Note: the PDK is modified. The flow below ran on ASAP7 with modified .lib files, in which the cells' delays, pin capacitances and power were randomly rescaled. The results are therefore not those of the original ASAP7. The other PDK files (.lef, .gds, wire RC) are unchanged.

$ cat src/rtl/mem_arb_pkg.sv
// rtl/mem_arb_pkg.sv - shared encodings for the memory port arbiter
// State codes, MS size codes and requester identifiers.
package mem_arb_pkg;

  localparam logic [1:0] S_IDLE    = 2'd0;
  localparam logic [1:0] S_BUSY_F  = 2'd1;
  localparam logic [1:0] S_BUSY_D  = 2'd2;
  localparam logic [1:0] S_RELEASE = 2'd3;

  typedef enum logic [1:0] {
    ST_IDLE    = S_IDLE,
    ST_BUSY_F  = S_BUSY_F,
    ST_BUSY_D  = S_BUSY_D,
    ST_RELEASE = S_RELEASE
  } arb_state_t;

  localparam logic [2:0] MS_BYTE  = 3'b000;
  localparam logic [2:0] MS_HALF  = 3'b001;
  localparam logic [2:0] MS_WORD  = 3'b010;
  localparam logic [2:0] MS_DWORD = 3'b011;

  localparam logic REQ_F = 1'b0;
  localparam logic REQ_D = 1'b1;

endpackage

$ cat src/rtl/arb_timeout_counter.sv
// rtl/arb_timeout_counter.sv - watchdog counter for outstanding memory accesses
// Counts busy cycles without MOC; expired flags the last legal wait cycle.
module arb_timeout_counter #(
  parameter int unsigned TIMEOUT = 16
) (
  input  logic clk,
  input  logic rst_n,
  input  logic clr,
  input  logic en,
  output logic expired
);

  logic [7:0] count_q;

  always_ff @(posedge clk or negedge rst_n) begin
    if (!rst_n) begin
      count_q <= 8'd0;
    end else if (clr) begin
      count_q <= 8'd0;
    end else if (en) begin
      count_q <= count_q + 8'd1;
    end
  end

  assign expired = (count_q == 8'(TIMEOUT - 1));

endmodule

$ cat src/rtl/mem_port_arbiter.sv
// rtl/mem_port_arbiter.sv - fetch/data arbiter and MOV/MOC sequencer for ram256x8
// All memory-side and requester-side outputs are registered.
module mem_port_arbiter
  import mem_arb_pkg::*;
#(
  parameter int unsigned TIMEOUT = 16
) (
  input  logic        CLK,
  input  logic        RESET,
  input  logic        F_REQ,
  input  logic [31:0] F_ADDR,
  output logic        F_DONE,
  output logic [31:0] F_RDATA,
  input  logic        D_REQ,
  input  logic        D_RW,
  input  logic [2:0]  D_MS,
  input  logic [31:0] D_ADDR,
  input  logic [31:0] D_WDATA,
  output logic        D_DONE,
  output logic [31:0] D_RDATA,
  output logic        ERR,
  output logic        ERR_SRC,
  output logic        MEM_MOV,
  output logic        MEM_RW,
  output logic [2:0]  MEM_MS,
  output logic [31:0] MEM_ADDR,
  output logic [31:0] MEM_WDATA,
  input  logic        MEM_MOC,
  input  logic [31:0] MEM_DOUT
);

  arb_state_t state_q, state_d;
  logic       last_q;
  logic       grant_f, grant_d, finish, abort;
  logic       busy, expired;

  assign busy = (state_q == ST_BUSY_F) || (state_q == ST_BUSY_D);

  arb_timeout_counter #(.TIMEOUT(TIMEOUT)) u_timeout (
    .clk     (CLK),
    .rst_n   (RESET),
    .clr     (grant_f | grant_d),
    .en      (busy && !MEM_MOC),
    .expired (expired)
  );

  always_ff @(posedge CLK or negedge RESET) begin
    if (!RESET) begin
      state_q <= ST_IDLE;
    end else begin
      state_q <= state_d;
    end
  end

  // MOC is tested before expiry so a late acknowledge still completes cleanly.
  always_comb begin
    state_d = state_q;
    grant_f = 1'b0;
    grant_d = 1'b0;
    finish  = 1'b0;
    abort   = 1'b0;
    case (state_q)
      ST_IDLE: begin
        if (D_REQ && (!F_REQ || last_q == REQ_F)) begin
          grant_d = 1'b1;
          state_d = ST_BUSY_D;
        end else if (F_REQ) begin
          grant_f = 1'b1;
          state_d = ST_BUSY_F;
        end
      end
      ST_BUSY_F, ST_BUSY_D: begin
        if (MEM_MOC) begin
          finish  = 1'b1;
          state_d = ST_RELEASE;
        end else if (expired) begin
          abort   = 1'b1;
          state_d = ST_RELEASE;
        end
      end
      ST_RELEASE: begin
        if (!MEM_MOC) begin
          state_d = ST_IDLE;
        end
      end
      default: state_d = ST_IDLE;
    endcase
  end

  always_ff @(posedge CLK or negedge RESET) begin
    if (!RESET) begin
      last_q    <= REQ_F;
      MEM_MOV   <= 1'b0;
      MEM_RW    <= 1'b0;
      MEM_MS    <= 3'b000;
      MEM_ADDR  <= 32'd0;
      MEM_WDATA <= 32'd0;
      F_DONE    <= 1'b0;
      D_DONE    <= 1'b0;
      F_RDATA   <= 32'd0;
      D_RDATA   <= 32'd0;
      ERR       <= 1'b0;
      ERR_SRC   <= 1'b0;
    end else begin
      F_DONE <= 1'b0;
      D_DONE <= 1'b0;
      ERR    <= 1'b0;
      if (grant_d) begin
        MEM_MOV   <= 1'b1;
        MEM_RW    <= D_RW;
        MEM_MS    <= D_MS;
        MEM_ADDR  <= D_ADDR;
        MEM_WDATA <= D_WDATA;
        last_q    <= REQ_D;
      end
      if (grant_f) begin
        MEM_MOV   <= 1'b1;
        MEM_RW    <= 1'b1;
        MEM_MS    <= MS_WORD;
        MEM_ADDR  <= F_ADDR;
        MEM_WDATA <= 32'd0;
        last_q    <= REQ_F;
      end
      if (finish || abort) begin
        MEM_MOV <= 1'b0;
        F_DONE  <= (state_q == ST_BUSY_F);
        D_DONE  <= (state_q == ST_BUSY_D);
      end
      if (finish && MEM_RW) begin
        if (state_q == ST_BUSY_F) begin
          F_RDATA <= MEM_DOUT;
        end else begin
          D_RDATA <= MEM_DOUT;
        end
      end
      if (abort) begin
        ERR     <= 1'b1;
        ERR_SRC <= (state_q == ST_BUSY_D) ? REQ_D : REQ_F;
      end
    end
  end

endmodule

$ cat config.mk
export PLATFORM = asap7
export DESIGN_NAME = mem_port_arbiter
export DESIGN_NICKNAME = d
export VERILOG_FILES = /design/src/rtl/mem_arb_pkg.sv /design/src/rtl/arb_timeout_counter.sv /design/src/rtl/mem_port_arbiter.sv
export SDC_FILE = /design/constraint.sdc
export NUM_CORES = 1
export LEC_CHECK = 0
export ABC_AREA = 0
export BUFFER_PORTS_ARGS = -buffer_cell BUFx2_ASAP7_75t_R
export CAP_MARGIN = 20
export CORE_MARGIN = 1
export CORE_UTILIZATION = 56
export CORNER = TC
export DETAILED_ROUTE_END_ITERATION = 16
export PLACE_DENSITY = 0.95
export SLEW_MARGIN = 15
export SYNTH_ARGS = -nofsm -noshare
export SYNTH_HDL_FRONTEND = slang
export SYNTH_HIERARCHICAL = 1
export SYNTH_MINIMUM_KEEP_SIZE = 0
export SYNTH_SLANG_ARGS = --single-unit
export TC_NLDM_LIB_FILES = /design/modified/asap7sc7p5t_AO_RVT_TT_nldm_211120.lib /design/modified/asap7sc7p5t_INVBUF_RVT_TT_nldm_220122.lib /design/modified/asap7sc7p5t_OA_RVT_TT_nldm_211120.lib /design/modified/asap7sc7p5t_SIMPLE_RVT_TT_nldm_211120.lib /design/modified/asap7sc7p5t_SEQ_RVT_TT_nldm_220123.lib
$ cat constraint.sdc
# times in ps, capacitances in fF
create_clock -name CLK -period 741 [get_ports CLK]
set_clock_uncertainty 20 [all_clocks]
set_input_delay 37.05 -clock CLK [delete_from_list [all_inputs] [get_ports CLK]]
set_output_delay 37.05 -clock CLK [all_outputs]
set_load 1 [all_outputs]
$ cat asap7_excerpts/config.mk
# Excerpt of asap7/config.mk
# A value set with ?= is a default, which the design's own settings replace.
export DONT_USE_CELLS          = *x1p*_ASAP7* *xp*_ASAP7*
export DONT_USE_CELLS          += SDF* ICG*
export IO_PLACER_H             ?= M4
export IO_PLACER_V             ?= M5
export PLACE_DENSITY ?= 0.60
export MIN_ROUTING_LAYER       ?= M2
export MIN_CLK_ROUTING_LAYER   ?= M4
export MAX_ROUTING_LAYER       ?= M7
$ cat asap7_excerpts/tech.lef
# Excerpt of asap7/lef/asap7_tech_1x_201209.lef
LAYER M1
  TYPE ROUTING ;
  DIRECTION VERTICAL ;
  PITCH 0.036 ;
  WIDTH 0.018 ;
END M1
LAYER M2
  TYPE ROUTING ;
  DIRECTION HORIZONTAL ;
  WIDTH 0.018 ;
  PITCH 0.045 0.036 ;
END M2
LAYER M3
  TYPE ROUTING ;
  DIRECTION VERTICAL ;
  PITCH 0.036 ;
  WIDTH 0.018 ;
END M3
LAYER M4
  TYPE ROUTING ;
  DIRECTION HORIZONTAL ;
  PITCH 0.048 ;
  WIDTH 0.024 ;
END M4
LAYER M5
  TYPE ROUTING ;
  DIRECTION VERTICAL ;
  PITCH 0.048 ;
  WIDTH 0.024 ;
END M5
LAYER M6
  TYPE ROUTING ;
  DIRECTION HORIZONTAL ;
  PITCH 0.064 ;
  WIDTH 0.032 ;
END M6
LAYER M7
  TYPE ROUTING ;
  DIRECTION VERTICAL ;
  PITCH 0.064 ;
  WIDTH 0.032 ;
  TYPE ROUTING ;
  DIRECTION VERTICAL ;
END M7
# Excerpt of asap7/lef/asap7sc7p5t_28_R_1x_220121a.lef
SITE asap7sc7p5t
  CLASS CORE ;
  SIZE 0.054 BY 0.270 ;
END asap7sc7p5t
$ cat asap7_excerpts/setRC.tcl
# Excerpt of asap7/setRC.tcl
# kohm/um and fF/um, for estimates until the routed wires are extracted.
set_layer_rc -layer M2 -resistance 4.62311E-02 -capacitance 1.84542E-01
set_layer_rc -layer M3 -resistance 3.63251E-02 -capacitance 1.53955E-01
set_layer_rc -layer M4 -resistance 2.03083E-02 -capacitance 1.89434E-01
set_layer_rc -layer M5 -resistance 1.93005E-02 -capacitance 1.71593E-01
set_layer_rc -layer M6 -resistance 1.18619E-02 -capacitance 1.76146E-01
set_layer_rc -layer M7 -resistance 1.25311E-02 -capacitance 1.47030E-01
set_wire_rc -signal -resistance 3.23151E-02 -capacitance 1.73323E-01
set_wire_rc -clock -resistance 5.13971E-02 -capacitance 1.44549E-01
$ cat asap7_excerpts/modified/cells.lib
/* Modified .lib (not the original ASAP7 values) */
/* Excerpt of the modified library that the flow read. Cells: for some kinds of gate, the type with
   the most instances after synthesis of run 1. It also covers part of the worst setup path after
   synthesis of run 1. Delay tables are given for some arcs of that path, cut to the rows and
   columns near its slews and loads. Of an arc's conditions, only those that set its delay on the
   path are kept. The other tables are samples, cut to their first index points. Units and nominal
   conditions, the same in each file, are given once. Everything else is left out. */
/* /design/modified/asap7sc7p5t_AO_RVT_TT_nldm_211120.lib (modified) */
library (asap7sc7p5t_AO_RVT_TT_nldm_211120) {
  delay_model : table_lookup;
  capacitive_load_unit (1,ff);
  leakage_power_unit : "1pW";
  time_unit : "1ps";
  voltage_unit : "1V";
  nom_voltage : 0.7;
  lu_table_template (delay_template_7x7_x1) {
    variable_1 : input_net_transition;
    variable_2 : total_output_net_capacitance;
  }
  cell (AO21x1_ASAP7_75t_R) {
    area : 0.08748;
    leakage_power () {
      value : 124.973;
    }
    pin (Y) {
      direction : output;
      function : "(A1 * A2) + (B)";
      timing () {
        related_pin : "A1";
        timing_sense : positive_unate;
        timing_type : combinational;
        cell_rise (delay_template_7x7_x1) {
          index_1 ("5, 10, 20");
          index_2 ("0.72, 1.44");
          values ( \
            "16.9968, 20.3328", \
            "18.1262, 21.4606", \
            "20.2007, 23.5387" \
          );
        }
      }
    }
    pin (A1) {
      direction : input;
      capacitance : 0.739513;
    }
    pin (A2) {
      direction : input;
      capacitance : 0.758127;
    }
    pin (B) {
      direction : input;
      capacitance : 0.75908;
    }
  }
}
/* /design/modified/asap7sc7p5t_INVBUF_RVT_TT_nldm_220122.lib (modified) */
library (asap7sc7p5t_INVBUF_RVT_TT_nldm_211120) {
  lu_table_template (delay_template_7x7_x1) {
    variable_1 : input_net_transition;
    variable_2 : total_output_net_capacitance;
  }
  power_lut_template (power_template_7x7_x1) {
    variable_1 : input_transition_time;
    variable_2 : total_output_net_capacitance;
  }
  cell (BUFx2_ASAP7_75t_R) {
    area : 0.0729;
    leakage_power () {
      value : 120.055;
    }
    pin (Y) {
      direction : output;
      function : "A";
    }
    pin (A) {
      direction : input;
      capacitance : 0.550307;
    }
  }
  cell (BUFx3_ASAP7_75t_R) {
    area : 0.08748;
    pin (Y) {
      direction : output;
      function : "A";
      timing () {
        related_pin : "A";
        timing_sense : positive_unate;
        timing_type : combinational;
        cell_rise (delay_template_7x7_x1) {
          index_1 ("20, 40, 80");
          index_2 ("2.88, 5.76, 11.52, 23.04");
          values ( \
            "23.4537, 27.7698, 35.804, 51.6321", \
            "28.9111, 33.2994, 41.4348, 57.2461", \
            "36.3158, 40.7448, 48.8866, 64.7273" \
          );
        }
      }
    }
    pin (A) {
      direction : input;
      capacitance : 0.648478;
    }
  }
  cell (INVx1_ASAP7_75t_R) {
    area : 0.04374;
    leakage_power () {
      value : 52.182;
    }
    pin (Y) {
      direction : output;
      function : "!A";
      internal_power () {
        related_pin : "A";
        rise_power (power_template_7x7_x1) {
          index_1 ("5, 10");
          index_2 ("0.72, 1.44, 2.88");
          values ( \
            "0.0741614, 0.0761018, 0.0774127", \
            "0.0709046, 0.0727352, 0.0732958" \
          );
        }
      }
    }
    pin (A) {
      direction : input;
      capacitance : 0.849301;
    }
  }
  cell (INVx2_ASAP7_75t_R) {
    area : 0.05832;
    pin (Y) {
      direction : output;
      function : "!A";
      timing () {
        related_pin : "A";
        timing_sense : negative_unate;
        timing_type : combinational;
        cell_rise (delay_template_7x7_x1) {
          index_1 ("10, 20, 40");
          index_2 ("2.88, 5.76");
          values ( \
            "13.4249, 20.329", \
            "17.783, 24.9366", \
            "24.1002, 33.3734" \
          );
        }
      }
    }
    pin (A) {
      direction : input;
      capacitance : 1.63415;
    }
  }
}
/* /design/modified/asap7sc7p5t_OA_RVT_TT_nldm_211120.lib (modified) */
library (asap7sc7p5t_OA_RVT_TT_nldm_211120) {
  lu_table_template (delay_template_7x7_x1) {
    variable_1 : input_net_transition;
    variable_2 : total_output_net_capacitance;
  }
  cell (OA22x2_ASAP7_75t_R) {
    area : 0.1458;
    leakage_power () {
      value : 160.3;
    }
    pin (Y) {
      direction : output;
      function : "(A1 * B1) + (A1 * B2) + (A2 * B1) + (A2 * B2)";
    }
    pin (A1) {
      direction : input;
      capacitance : 0.634793;
    }
    pin (A2) {
      direction : input;
      capacitance : 0.679601;
    }
    pin (B1) {
      direction : input;
      capacitance : 0.580176;
    }
    pin (B2) {
      direction : input;
      capacitance : 0.643404;
    }
  }
  cell (OAI21x1_ASAP7_75t_R) {
    area : 0.11664;
    pin (Y) {
      direction : output;
      function : "(!A1 * !A2) + (!B)";
      timing () {
        related_pin : "B";
        timing_sense : negative_unate;
        timing_type : combinational;
        when : "(!A1 * A2)";
        cell_fall (delay_template_7x7_x1) {
          index_1 ("5, 10, 20");
          index_2 ("2.88, 5.76, 11.52");
          values ( \
            "13.9889, 21.9029, 37.7164", \
            "15.4577, 23.447, 39.131", \
            "18.5981, 26.463, 42.3213" \
          );
        }
      }
    }
    pin (A1) {
      direction : input;
      capacitance : 1.29038;
    }
    pin (A2) {
      direction : input;
      capacitance : 1.1049;
    }
    pin (B) {
      direction : input;
      capacitance : 1.4508;
    }
  }
}
/* /design/modified/asap7sc7p5t_SIMPLE_RVT_TT_nldm_211120.lib (modified) */
library (asap7sc7p5t_SIMPLE_RVT_TT_nldm_211120) {
  lu_table_template (delay_template_7x7_x1) {
    variable_1 : input_net_transition;
    variable_2 : total_output_net_capacitance;
  }
  power_lut_template (power_template_7x7_x1) {
    variable_1 : input_transition_time;
    variable_2 : total_output_net_capacitance;
  }
  cell (AND2x4_ASAP7_75t_R) {
    area : 0.1458;
    pin (Y) {
      direction : output;
      function : "(A * B)";
      timing () {
        related_pin : "B";
        timing_sense : positive_unate;
        timing_type : combinational;
        cell_rise (delay_template_7x7_x1) {
          index_1 ("5, 10, 20, 40, 80");
          index_2 ("2.88, 5.76");
          values ( \
            "20.5432, 24.495", \
            "22.1968, 26.135", \
            "25.7148, 29.643", \
            "31.0999, 35.1264", \
            "38.2525, 42.3189" \
          );
        }
      }
    }
    pin (A) {
      direction : input;
      capacitance : 0.992135;
    }
    pin (B) {
      direction : input;
      capacitance : 0.956824;
    }
  }
  cell (AND5x1_ASAP7_75t_R) {
    area : 0.11664;
    leakage_power () {
      value : 56.7588;
    }
    pin (Y) {
      direction : output;
      function : "(A * B * C * D * E)";
      internal_power () {
        related_pin : "E";
        rise_power (power_template_7x7_x1) {
          index_1 ("5, 10");
          index_2 ("5.76, 11.52");
          values ( \
            "0.0774781, 0.0793488", \
            "0.0763157, 0.0781997" \
          );
        }
      }
    }
    pin (A) {
      direction : input;
      capacitance : 0.49999;
    }
    pin (B) {
      direction : input;
      capacitance : 0.453632;
    }
    pin (C) {
      direction : input;
      capacitance : 0.452732;
    }
    pin (D) {
      direction : input;
      capacitance : 0.454128;
    }
    pin (E) {
      direction : input;
      capacitance : 0.489873;
    }
  }
  cell (NAND2x1_ASAP7_75t_R) {
    area : 0.08748;
    leakage_power () {
      value : 41.9683;
    }
    pin (Y) {
      direction : output;
      function : "(!A) + (!B)";
      timing () {
        related_pin : "A";
        timing_sense : negative_unate;
        timing_type : combinational;
        cell_rise (delay_template_7x7_x1) {
          index_1 ("5, 10");
          index_2 ("0.72, 1.44, 2.88");
          values ( \
            "11.2073, 14.4086, 20.6526", \
            "13.0599, 16.3663, 22.5895" \
          );
        }
      }
    }
    pin (A) {
      direction : input;
      capacitance : 1.31694;
    }
    pin (B) {
      direction : input;
      capacitance : 1.31714;
    }
  }
  cell (NOR2x1_ASAP7_75t_R) {
    area : 0.08748;
    leakage_power () {
      value : 60.7265;
    }
    pin (Y) {
      direction : output;
      function : "(!A * !B)";
      timing () {
        related_pin : "A";
        timing_sense : negative_unate;
        timing_type : combinational;
        cell_fall (delay_template_7x7_x1) {
          index_1 ("20, 40, 80");
          index_2 ("1.44, 2.88, 5.76");
          values ( \
            "22.3404, 28.9642, 41.7025", \
            "29.9063, 38.1684, 51.3871", \
            "39.9956, 51.4058, 69.1329" \
          );
        }
      }
    }
    pin (A) {
      direction : input;
      capacitance : 1.29175;
    }
    pin (B) {
      direction : input;
      capacitance : 1.31216;
    }
  }
  cell (OR3x1_ASAP7_75t_R) {
    area : 0.08748;
    leakage_power () {
      value : 56.3083;
    }
    pin (Y) {
      direction : output;
      function : "(A) + (B) + (C)";
    }
    pin (A) {
      direction : input;
      capacitance : 0.573764;
    }
    pin (B) {
      direction : input;
      capacitance : 0.53647;
    }
    pin (C) {
      direction : input;
      capacitance : 0.536748;
    }
  }
  cell (OR5x1_ASAP7_75t_R) {
    area : 0.11664;
    pin (Y) {
      direction : output;
      function : "(A) + (B) + (C) + (D) + (E)";
      timing () {
        related_pin : "E";
        timing_sense : positive_unate;
        timing_type : combinational;
        cell_fall (delay_template_7x7_x1) {
          index_1 ("10, 20, 40");
          index_2 ("0.72, 1.44");
          values ( \
            "48.3913, 53.093", \
            "50.3514, 55.0585", \
            "53.7112, 58.4326" \
          );
        }
      }
    }
    pin (A) {
      direction : input;
      capacitance : 0.501161;
    }
    pin (B) {
      direction : input;
      capacitance : 0.455577;
    }
    pin (C) {
      direction : input;
      capacitance : 0.453966;
    }
    pin (D) {
      direction : input;
      capacitance : 0.454577;
    }
    pin (E) {
      direction : input;
      capacitance : 0.490766;
    }
  }
  cell (TIEHIx1_ASAP7_75t_R) {
    area : 0.04374;
    leakage_power () {
      value : 0.429648;
    }
    pin (H) {
      direction : output;
      function : "1";
    }
  }
  cell (XOR2x2_ASAP7_75t_R) {
    area : 0.16038;
    leakage_power () {
      value : 177.078;
    }
    pin (Y) {
      direction : output;
      function : "(A * !B) + (!A * B)";
      timing () {
        related_pin : "B";
        timing_sense : negative_unate;
        timing_type : combinational;
        when : "A";
        cell_rise (delay_template_7x7_x1) {
          index_1 ("20, 40, 80");
          index_2 ("1.44, 2.88");
          values ( \
            "38.1168, 41.9448", \
            "44.0519, 47.9463", \
            "52.5216, 56.3475" \
          );
        }
      }
    }
    pin (A) {
      direction : input;
      capacitance : 1.29838;
    }
    pin (B) {
      direction : input;
      capacitance : 1.37056;
    }
  }
}
/* /design/modified/asap7sc7p5t_SEQ_RVT_TT_nldm_220123.lib (modified) */
library (asap7sc7p5t_SEQ_RVT_TT_nldm_220123) {
  lu_table_template (delay_template_7x7) {
    variable_1 : input_net_transition;
    variable_2 : total_output_net_capacitance;
  }
  power_lut_template (passive_power_template_7x1) {
    variable_1 : input_transition_time;
  }
  cell (DFFASRHQNx1_ASAP7_75t_R) {
    area : 0.37908;
    leakage_power () {
      value : 196.217;
    }
    pin (QN) {
      direction : output;
      function : "IQN";
      timing () {
        related_pin : "CLK";
        timing_sense : non_unate;
        timing_type : rising_edge;
        cell_rise (delay_template_7x7) {
          index_1 ("5, 10, 20");
          index_2 ("1.44, 2.88, 5.76, 11.52");
          values ( \
            "48.0017, 55.2514, 67.2424, 87.879", \
            "49.4663, 56.7208, 68.7126, 89.3495", \
            "52.3331, 59.5798, 71.5674, 92.2216" \
          );
        }
      }
    }
    pin (CLK) {
      direction : input;
      capacitance : 0.425867;
      internal_power () {
        when : "(!D * !RESETN * !SETN * !QN)";
        rise_power (passive_power_template_7x1) {
          index_1 ("5, 10");
          values ( \
            "0.173559, 0.17167" \
          );
        }
      }
    }
    pin (D) {
      direction : input;
      capacitance : 0.516745;
    }
    pin (RESETN) {
      direction : input;
      capacitance : 0.680607;
    }
    pin (SETN) {
      direction : input;
      capacitance : 0.993094;
    }
    ff (IQN,IQNN) {
      clear : "!SETN";
      clocked_on : "CLK";
      next_state : "!D";
      preset : "!RESETN";
    }
  }
}
(results with the modified .lib)
=== After elaboration in Yosys (flattened, before gate mapping) ===
Cells that the tools add are included.

* Eq/ne operators: 7
* Multiplexer cells: 34
* Bitwise operators: 3
* $add $sub $neg: 1
* Reductions and logical operators: 16

{| class="wikitable"
|+ Operators with widths
! kind !! count
|-
| $mux 32 || 4
|-
| $mux 1 || 20
|-
| $mux 8 || 2
|-
| $mux 2 || 5
|-
| $add 8x1->8 const B || 1
|-
| $eq 8x4->1 const B || 1
|-
| $mux 3 || 2
|-
| $ne 3x3->1 const B || 2
|-
| $pmux 2 s3 || 1
|-
| $eq 2x2->1 const B || 2
|-
| $reduce_and 2->1 || 2
|-
| $reduce_bool 2->1 || 2
|-
| $logic_and 1x1->1 || 3
|-
| $logic_or 1x1->1 || 3
|-
| $reduce_and 3->1 || 1
|-
| $reduce_bool 3->1 || 1
|-
| $eq 2x1->1 const B || 1
|-
| $logic_not 1->1 || 2
|-
| $logic_not 2->1 || 1
|-
| $ne 2x2->1 const B || 1
|-
| $not 1->1 || 2
|-
| $reduce_or 2->1 || 1
|-
| $or 1x1->1 || 1
|}

* Word-level logic and storage cells: 75
* Register bits: 148
* Input port bits: 137

=== Longest topological paths before layout ===
Gate-level depths: netlist of run 1.

* Depth in word-level cells: 8
* Depth in mapped cells: 8
* Gate-level depth less buffers: 7

=== By module ===
Netlist of run 1, hierarchy kept.

{| class="wikitable"
|+ By module, submodules not included
! module !! cells an instance !! instances !! area each (um2)
|-
| mem_port_arbiter || 699 || 1 || 100.544
|-
| arb_timeout_counter || 37 || 1 || 5.847
|}

=== Worst setup path after synthesis of run 1 ===
No wires, ideal clock.

* Path type: flip-flop to flip-flop
* Start: register state_q[0]
* End: register u_timeout.count_q[7]
* Stages on the path, launching flop included: 9
* Data required time: 705.0 ps
* Library setup time: 16.0 ps
* Data arrival time: 312.1 ps
* Slack: 392.9 ps
* Period minus slack after synthesis: 348.1 ps
* Cell sequence: DFFASRHQNx1 -> AND2x4 -> OAI21x1 -> INVx2 -> BUFx3 -> NOR2x1 -> OR5x1 -> XOR2x2 -> AND2x4

* Cells in the longest elaborated chain, start to end: 4

{| class="wikitable"
|+ Ends and longest elaborated chain
! what !! line !! text
|-
| start: declaration || mem_port_arbiter.sv:32 || <nowiki>arb_state_t state_q, state_d;</nowiki>
|-
| start signal: assignment || mem_port_arbiter.sv:51 || <nowiki>state_q <= state_d;</nowiki>
|-
| $logic_not 2->1 (tied with other cells) || mem_port_arbiter.sv:62 || <nowiki>case (state_q)</nowiki>
|-
| $mux 1 or $logic_or 1x1->1 (tied branches) || mem_port_arbiter.sv:62, mem_port_arbiter.sv:37 ||
|-
| $or 1x1->1 or $logic_and 1x1->1 (tied branches) || mem_port_arbiter.sv:42, mem_port_arbiter.sv:43 ||
|-
| $mux 8 or $reduce_bool 2->1 (tied branches) || -- ||
|-
| end signal: assignment || arb_timeout_counter.sv:21 || <nowiki>count_q <= count_q + 8'd1;</nowiki>
|-
| end: declaration || arb_timeout_counter.sv:13 || <nowiki>logic [7:0] count_q;</nowiki>
|}

Parallel ways exist; a longest one is shown, timed or not.
A chain may end at the register's enable or synchronous reset.

=== Worst setup path after layout of run 1 ===
Ends and elaborated chain as after synthesis.

=== Use of the excerpt's cells after synthesis of run 1 ===
{| class="wikitable"
|+ Cells by type
! cell type !! count !! area of all instances (um2)
|-
| INVx1 || 212 || 9.273
|-
| DFFASRHQNx1 || 148 || 56.104
|-
| AND5x1 || 65 || 7.582
|-
| AO21x1 || 63 || 5.511
|-
| BUFx2 || 52 || 3.791
|-
| BUFx3 || 7 || 0.612
|-
| NAND2x1 || 7 || 0.612
|-
| OR3x1 || 4 || 0.350
|-
| XOR2x2 || 3 || 0.481
|-
| AND2x4 || 3 || 0.437
|-
| OA22x2 || 3 || 0.437
|-
| OAI21x1 || 3 || 0.350
|-
| TIEHIx1 || 2 || 0.087
|-
| OR5x1 || 1 || 0.117
|-
| NOR2x1 || 1 || 0.087
|-
| INVx2 || 1 || 0.058
|-
| types not in the excerpt (17) || 161 || 20.499
|-
| all cells || 736 || 106.390
|}

=== Slew, load and delay along the worst setup path after synthesis of run 1 ===
No wires, ideal clock.

* Path type: flip-flop to flip-flop
* Clock arrival at the launching flip-flop: 0.0 ps

{| class="wikitable"
|+ Arc by arc
! cell type !! timing arc !! transitions !! slew at the input (ps) !! fanout !! load (fF) !! cell delay (ps) !! output arrival (ps)
|-
| DFFASRHQNx1 || CLK -> QN || rise -> rise || 0.0 || 7 || 4.50 || 60.5 || 60.5
|-
| AND2x4 || B -> Y || rise -> rise || 44.9 || 2 || 2.30 || 31.2 || 91.7
|-
| OAI21x1 || B -> Y || rise -> fall || 12.6 || 5 || 3.83 || 18.9 || 110.6
|-
| INVx2 || A -> Y || fall -> rise || 27.9 || 6 || 4.28 || 24.2 || 134.7
|-
| BUFx3 || A -> Y || rise -> rise || 29.7 || 11 || 7.26 || 32.6 || 167.3
|-
| NOR2x1 || A -> Y || rise -> fall || 26.4 || 4 || 2.68 || 30.9 || 198.2
|-
| OR5x1 || E -> Y || fall -> fall || 35.9 || 1 || 1.36 || 57.2 || 255.4
|-
| XOR2x2 || B -> Y || fall -> rise || 22.0 || 1 || 0.96 || 37.4 || 292.9
|-
| AND2x4 || B -> Y || rise -> rise || 10.8 || 1 || 0.52 || 19.2 || 312.1
|}

* Data arrival time: 312.1 ps
* Data required time: 705.0 ps
* Slack: 392.9 ps

(results with the modified .lib)
==> results of run 1 <==
-- final cells by class --
| class | count | area, sq um | area share |
|---|---|---|---|
| sequential | 148 | 56.10 | 0.3505 |
| timing repair buffer | 583 | 42.81 | 0.2674 |
| multi-input combinational | 312 | 36.20 | 0.2262 |
| inverter | 213 | 9.346 | 0.05838 |
| tie | 148 | 6.474 | 0.04044 |
| clock buffer | 25 | 5.686 | 0.03552 |
| tap | 100 | 2.916 | 0.01822 |
| clock inverter | 7 | 0.5395 | 0.003370 |
-- cells by family after synthesis --
family                    Yosys count  share of synthesized area
buffers and inverters             274                     0.1316
DFF                               148                     0.5273
xor gates and xnor gates            3                   0.004522
and+or+nand+nor                   164                     0.1599
AOI/OAI and AO/OA                 145                     0.1758
other                               2                  0.0008223
-- power groups by stage --
stage          logic [uW]  clock network (uW)  registers (uW)
6_report              535                 228             302
4_1_cts               492                 223             294
2_1_floorplan         299                   0             292
3_3_place_gp          423                   0             294
5_1_grt               554                 234             305
3_5_place_dp          429                   0             296
-- sequential cells by signal, summed over array words and instances, names as in the netlist --
signal / count
D_DONE: 1
D_RDATA: 32
ERR: 1
ERR_SRC: 1
F_DONE: 1
F_RDATA: 32
MEM_ADDR: 32
MEM_MOV: 1
MEM_MS: 3
MEM_RW: 1
MEM_WDATA: 32
last_q: 1
state_q: 2
u_timeout/count_q: 8
-- critical path, stage by stage (launching register included) --
cell and delay, ps:
DFFASRHQNx1_ASAP7_75t_R 49, BUFx3_ASAP7_75t_R 60, AND2x4_ASAP7_75t_R 42, OAI21x1_ASAP7_75t_R 17, INVx2_ASAP7_75t_R 66, NOR2x1_ASAP7_75t_R 68
OR5x1_ASAP7_75t_R 63, XOR2x2_ASAP7_75t_R 38, AND2x4_ASAP7_75t_R 20
-- per-stage QoR --
step / cells / power [uW]
after floorplan: 882 / 591.0
after global placement: 1206 / 716.6
after detailed placement: 1206 / 724.5
after CTS: 1486 / 1009
after global routing: 1536 / 1094
final: 1536 / 1065
-- cells in the mapped netlist --
master                   instances
AOI22x1_ASAP7_75t_R              1
OR4x2_ASAP7_75t_R                2
AO22x1_ASAP7_75t_R              34
AND5x1_ASAP7_75t_R              65
AND2x4_ASAP7_75t_R               3
OA22x2_ASAP7_75t_R               3
BUFx4f_ASAP7_75t_R               1
AND2x2_ASAP7_75t_R              33
BUFx3_ASAP7_75t_R                7
OR2x2_ASAP7_75t_R                2
DFFASRHQNx1_ASAP7_75t_R        148
INVx1_ASAP7_75t_R              212
AOI221x1_ASAP7_75t_R            32
OAI21x1_ASAP7_75t_R              3
XOR2x2_ASAP7_75t_R               3
AO21x1_ASAP7_75t_R              63
TIEHIx1_ASAP7_75t_R              2
OA211x2_ASAP7_75t_R              2
NOR2x1_ASAP7_75t_R               1
AND3x1_ASAP7_75t_R              11
BUFx6f_ASAP7_75t_R               1
BUFx2_ASAP7_75t_R               52
AO31x2_ASAP7_75t_R               1
INVx2_ASAP7_75t_R                1
OR5x1_ASAP7_75t_R                1
OA31x2_ASAP7_75t_R               1
NAND2x1_ASAP7_75t_R              7
OR4x1_ASAP7_75t_R                3
OA21x2_ASAP7_75t_R               2
AOI21x1_ASAP7_75t_R              2
AND4x1_ASAP7_75t_R              32
OR3x1_ASAP7_75t_R                4
OAI22x1_ASAP7_75t_R              1
-- per-layer routing --
| layer | global-route usage | wire (um) | up-vias |
|---|---|---|---|
| M1 | - | - | 3708 |
| M2 | 0.3357 | 942 | 5715 |
| M3 | 0.3732 | 2043 | 1575 |
| M4 | 0.07092 | 681 | 277 |
| M5 | 0.08543 | 296 | 0 |
| M6 | 0 | 0 | 0 |
| M7 | 0 | 0 | - |
-- final timing paths --
kind / startpoint / end / cells after the start
worst max-delay path: state_q[0] / u_timeout/count_q[7] / 8
worst min-delay path: D_WDATA[13] / MEM_WDATA[13] / 5
worst max register to register: state_q[0] / u_timeout/count_q[7] / 8
worst min register to register: MEM_MOV / MEM_MOV / 1
max in group asynchronous: RESET / D_RDATA[28] / 5
min in group asynchronous: RESET / MEM_MS[0] / 5
==> impl_summary.md, run 1 <==
Timing
The max-slew violation count is 0. The final cycle utilization of the critical path is 0.6261. Derived from the worst setup path, the maximum achievable clock frequency is 2156 MHz. The sum of negative setup slack is 0 ps. The worst pin sits at a relative slew slack of 0.2323. The post-layout minimum cycle time is 463.9 ps. Setup repair after global routing left no endpoint under its margin. The number of endpoints with negative hold slack in the final report is 0. At the pin with the least slew margin, the transition time is 245.7 ps. Setup violations remaining at the end of the flow were counted as 0. The post-layout worst setup margin is 277.1 ps. Final hold analysis gives a worst-case slack of 3.394 ps.

Finish
The fraction of layout instances using a drive strength above 1 is 0.4659. The number of antenna diodes in the final layout is 0. The commonest non-fill, non-tap cell in the layout is BUFx2_ASAP7_75t_R. Relative to the synthesized area, the layout overhead comes to 50.46%. The net count of the finished layout is 1560.

After filler insertion, the fill cell instance count of the layout stands at 557. Leaving out fill and tap cells, the most frequent cells in the layout are 570 x BUFx2_ASAP7_75t_R, 211 x INVx1_ASAP7_75t_R, 148 x DFFASRHQNx1_ASAP7_75t_R, 148 x TIEHIx1_ASAP7_75t_R, 65 x AND5x1_ASAP7_75t_R. The utilization after layout is 0.8645. The final standard cell area without fillers is 160.1 sq um.

Routing
The post-detailed-route via-to-cell ratio is 7.340. The detailed router finished its first iteration with 340 violations. The number of DRC violations after detailed routing is 0. The overall routed net length is 3963 um.

Once detail routing completed, the nets flagged for antenna violations numbered 0. The first detailed-routing pass ran for 6 iterations. Dividing the detail-routed wire length by the instance count gives 2.580 um. The via total after detailed routing is 11275.

Worst setup path
Of all nets on the critical path, the largest fanout is 43. The required time of the critical path is around 790 ps. The critical path startpoint category is a register. In this run the register-to-register setup slack is 277 ps. The sort of element at the end of the critical path is a register. The signal arrival time at the worst endpoint is 514 ps. The category of the critical setup timing path is register to register.

Global routing
The total overflow left after global routing is 0. The number of global-route vias before repair is between 10000 and 15000. The first global-routing pass estimated 5440 um of wire. Entering global routing, the biggest net connects between 70 and 80 pins. For this run, the total global-route usage over all layers was measured as 0.1758.

Clocking
The tree built by TritonCTS fans out to between 100 and 150 sinks. Clock-pin slew was measured on the worst setup and hold paths at 17 ps. The number of setup buffers added after CTS is 0. The number of buffers added by the clock tree synthesis step is 17. The clock tree from TritonCTS is built. The later-pin clock latency in the skew report is 88 ps.

The maximum level of the CTS H-tree is 4. In this run the deepest clock path goes through 2 buffers. The CTS root buffer is BUFx4_ASAP7_75t_R. After clock tree synthesis, the flow added hold-fix buffers numbering 248.

Place
After detailed placement, the total cell area comes to 132.0 sq um. Detailed placement finished with a half-perimeter wire length of ~1900 um. Routability-driven placement finished with a final weighted congestion of ~0.58. At the placement stage, the worst setup path has a slack of 304.9 ps. In this run the tool buffered the top-level ports with 273 buffer cells.

Die
The die covers approximately 250 sq um. The number of I/O pins is 274. The floorplan step set the die width to about 16 um. In this run the vertical extent of the chip is 15.78 um. The initial standard-cell utilization of the core is 0.5746. The floorplan has 50 rows. The region available for standard cell placement spans 185.2 sq um.

Pwr
The clock network power share is 0.214. The leakage power total is 0.09212 uW. Of the total power, registers draw 0.283. The share of power burned in combinational logic is 0.503. The highest ir drop seen on vdd is 3.101 mV.

The internal portion of the total power is ~560 uW. The switching part of the total power is 0.4708. The net switching power is 501.6 uW. Dividing total power by cell area gives a power density of between 6000 and 7000 nW/um^2.

Logic synthesis
The synthesized netlist contains 33 unique library cells. The synthesized area divided by synthesized cell count is between 0.1 and 0.15 sq um. The synthesized design spends more area on one cell type than any other, namely DFFASRHQNx1_ASAP7_75t_R. After synthesis, the cell types taking the most area are DFFASRHQNx1_ASAP7_75t_R 53%, INVx1_ASAP7_75t_R 8.7%, AND5x1_ASAP7_75t_R 7.1%, AOI221x1_ASAP7_75t_R 6.1%, AO21x1_ASAP7_75t_R 5.2%.

The sequential cell area fraction in the yosys report is 0.5273. The number of register bits inferred by synthesis is 148. The number of standard cells after synthesis is 736. The share of Yosys cell area claimed by the top area cell type is 0.5273.

The synthesis warning total is 33. The area of the mapped netlist is 106.4 sq um.

Job
The total of max-cap violations is 0.

Worst hold path
The path class of the tightest hold or removal check is input pin to register.

Status
The run finished with clean final reports.
(Power assumes the default switching activity.)
==> run 2: changes to the inputs <==
Settings changed: ABC_AREA 0 to 1, CORE_UTILIZATION 56 to 47, PLACE_DENSITY 0.95 to 0.9.
Clock period 741 ps to 386 ps, I/O delays scaled along.
(results with the modified .lib)
==> impl_summary.md, run 2 <==
Worst setup path
For the worst flop-to-flop path, the logic depth is 6. The sort of element at the end of the critical path is a register. The critical path startpoint category is a register. The startpoint of the worst setup timing path is state_q[1]. The signal arrival time at the worst endpoint is 418 ps. The category of the critical setup timing path is register to register. The reg-to-reg critical path startpoint is state_q[1].

The required time of the critical path is 436 ps. The setup slack of the worst register-to-register path is ~18 ps. Along the worst path, the maximum fanout reaches 64. In this run the critical register-to-register path is captured at F_RDATA[29].

Routing
The number of search-and-repair iterations in the first detailed-routing pass is 4. For this run, design rule violations remaining after detail routing come to 0. The via total after detailed routing is 10799. The initial DRC count is about 190. The number of routed nets with antenna violations is 0. Dividing the detail-routed wire length by the instance count gives 2.053 um.

Dividing the detail-routed via count by the number of cells gives 6.181. The routed design has 3586 um of wire.

Place
The count of buffers from port buffering is 273. The estimated wirelength of the detail-placed design is between 1500 and 2000 um. The routability congestion estimate is 0.5458.

Finish
In the final layout, flip-flops and latches occupy 56.10 sq um. From synthesis to final layout, the design area changed by 62.33%. In the layout the commonest cells are 755 x BUFx2_ASAP7_75t_R, 183 x INVx1_ASAP7_75t_R, 148 x DFFASRHQNx1_ASAP7_75t_R, 148 x TIEHIx1_ASAP7_75t_R, 137 x OAI21x1_ASAP7_75t_R. The net count reported at finish is 1761.

The number of antenna diodes in the final layout is 0. The layout has 842 filler cells. Of the cells placed in the final design, the portion with a size suffix greater than 1 is 0.5382. The library cell used most frequently in the layout, excluding fill and tap cells, is BUFx2_ASAP7_75t_R. In the final layout, the multi-input gates occupy 38.29 sq um.

Clocking
The post-CTS setup buffer count is 0. After clock tree synthesis, the flow added hold-fix buffers numbering 254. The largest buffer count on any clock path is 2. TritonCTS created 17 clock buffers.

The later-pin clock latency in the skew report is slightly below 90 ps. The clock tree from TritonCTS is built. The clock transition at the register clock pins on the worst setup and hold paths after CTS is 18 ps. The CTS root buffer is BUFx4_ASAP7_75t_R.

Post-CTS repair changed the size of 0 cells. The H-tree generated during clock tree synthesis spans 4 levels. The clock sink count is 148.

Logic synthesis
The number of register bits inferred by synthesis is 148. By area the synthesized netlist is led by DFFASRHQNx1_ASAP7_75t_R 52%, OAI21x1_ASAP7_75t_R 15%, NAND2x1_ASAP7_75t_R 8.3%, INVx1_ASAP7_75t_R 7.4%, OA21x2_ASAP7_75t_R 3.5%. DFFASRHQNx1_ASAP7_75t_R takes more of the synthesized area than any other cell. The number of standard cells after synthesis is ~730. The most repeated cell in the gate-level netlist after synthesis is INVx1_ASAP7_75t_R.

The share of Yosys cell area claimed by the top area cell type is 0.5201. The number of distinct library cells after synthesis is 31. The synthesized netlist occupies a cell area of 107.9 sq um. The sequential cell area fraction in the yosys report is 0.5201. The commonest cells after synthesis are 183 x INVx1_ASAP7_75t_R, 148 x DFFASRHQNx1_ASAP7_75t_R, 137 x OAI21x1_ASAP7_75t_R. The most used flip-flop cell after synthesis is DFFASRHQNx1_ASAP7_75t_R. Of all flip-flops after synthesis, the portion carrying an async set or reset was 1.000.

For this run, the number of Yosys warnings is 33. After synthesis, the mean cell area works out to 0.1470 sq um.

Pwr
The share of total power dissipated in sequential elements is 0.283. The leakage power total is 0.1048 uW. VDD sags by at most around 5.4 mV.

Cell internal power was estimated by the tool at 1210 uW. The share of total power dissipated in the clock network is 0.181. In this run the power spent charging and discharging nets is 1080 uW. Of the total power, the share spent switching nets is 0.4718. Of the total power, combinational logic draws 0.536.

The total power divided by cell area is 13080 nW/um^2.

Die
The total number of placement rows is 55. The die is 17.15 um tall. The number of I/O pins is between 200 and 300. The die width is 17.15 um. The core region is 224.5 sq um. For this configuration, the core starts out at a cell density of 0.4805. The die covers 294.1 sq um.

Timing
The post-layout minimum cycle time is 368.0 ps. Setup repair after global routing left no endpoint under its margin. The worst slew slack as a fraction of its limit is 0.2973. The number of endpoints with negative hold slack in the final report came to 0.

The worst hold slack is 2.696 ps. The pin slew with the least headroom to its limit is 224.9 ps. The top achievable clock speed is 2717 MHz.

The max-slew violation count is 0. The final cycle utilization of the critical path is 0.9535. Summed over all failing endpoints, the final setup total negative slack is 0 ps. Setup violations remaining at the end of the flow were counted as 0.

Global routing
Global routing finished with a remaining overflow of 0. The maximum number of pins on one net before global-route repair is 101. The aggregate global-route resource usage is 0.1167. The wire length of the first global-routing pass is 4497 um. The number of global-route vias before repair was 8846.

Worst hold path
The worst hold path was traced through 8 stages. The sink of the worst hold path is MEM_ADDR[5]. The class of the worst hold path is input pin to register. In this run the most critical hold path is launched from D_ADDR[5].

Job
The total of max-cap violations is 0.

Status
The flow ran to the end, and the final reports show no timing, DRC or antenna violations.
-- run 2: area by class of cell --
class	count	area share
tap	110	0.01832
timing repair buffer	770	0.3257
inverter	185	0.04637
sequential	148	0.3204
tie	148	0.03697
clock buffer	22	0.02906
clock inverter	10	0.004579
multi-input combinational	354	0.2186
-- run 2: logic make-up (layout without fill, tap and decap cells) --
family,after synthesis,in the layout,share of synthesized area
AND/OR/NAND/NOR,132,132,0.1114
AO/OA/AOI/OAI,221,221,0.2421
XOR/XNOR,1,1,0.001487
flip-flops,148,148,0.5201
buffers and inverters,230,987,0.1242
other,2,148,0.0008109
-- run 2: power by group through the flow --
stage,sequential (uW),clock [uW],combinational [uW]
2_1_floorplan,622,0,699
3_3_place_gp,638,0,930
3_5_place_dp,642,0,946
4_1_cts,637,417,1100
5_1_grt,657,432,1280
6_report,649,415,1230
-- run 2: worst max-delay path by stage --
stage	end	slack, ps	depth (start not counted)
after floorplan	u_timeout/count_q[6]	55	10
after global routing	D_RDATA[15]	15	7
after global placement	u_timeout/count_q[6]	58	7
after CTS	MEM_ADDR[16]	42	8
final	F_RDATA[29]	18	6
after detailed placement	u_timeout/count_q[6]	56	7
-- run 2: stage by stage --
stage / util / instance area [sq um] / setup slack, ps / instances / total power, uW
2_1_floorplan: - / 114.3 / 55.13 / 880 / 1321
4_1_cts: 0.7048 / 158.3 / 41.61 / 1517 / 2151
3_3_place_gp: 0.5961 / 133.8 / 58.26 / 1231 / 1568
3_5_place_dp: 0.5961 / 133.8 / 55.61 / 1231 / 1588
5_1_grt: 0.7799 / 175.1 / 15.40 / 1747 / 2372
6_report: 0.7799 / 175.1 / 17.96 / 1747 / 2290
-- run 2: routing by layer --
metal  track usage  vias up  wire length, um
M1               -     3890                -
M2          0.2553     5708             1066
M3          0.2323     1033             1878
M4         0.05575      168              485
M5         0.03147        0              156
M6               0        0                0
M7               0        -                0
-- run 2: worst max-delay path: stages (launching register included) --
cell and delay (ps):
DFFASRHQNx1_ASAP7_75t_R 67, INVx1_ASAP7_75t_R 38, OR4x1_ASAP7_75t_R 48, BUFx6f_ASAP7_75t_R 38, NAND2x1_ASAP7_75t_R 45, OA21x2_ASAP7_75t_R 28
BUFx2_ASAP7_75t_R 20
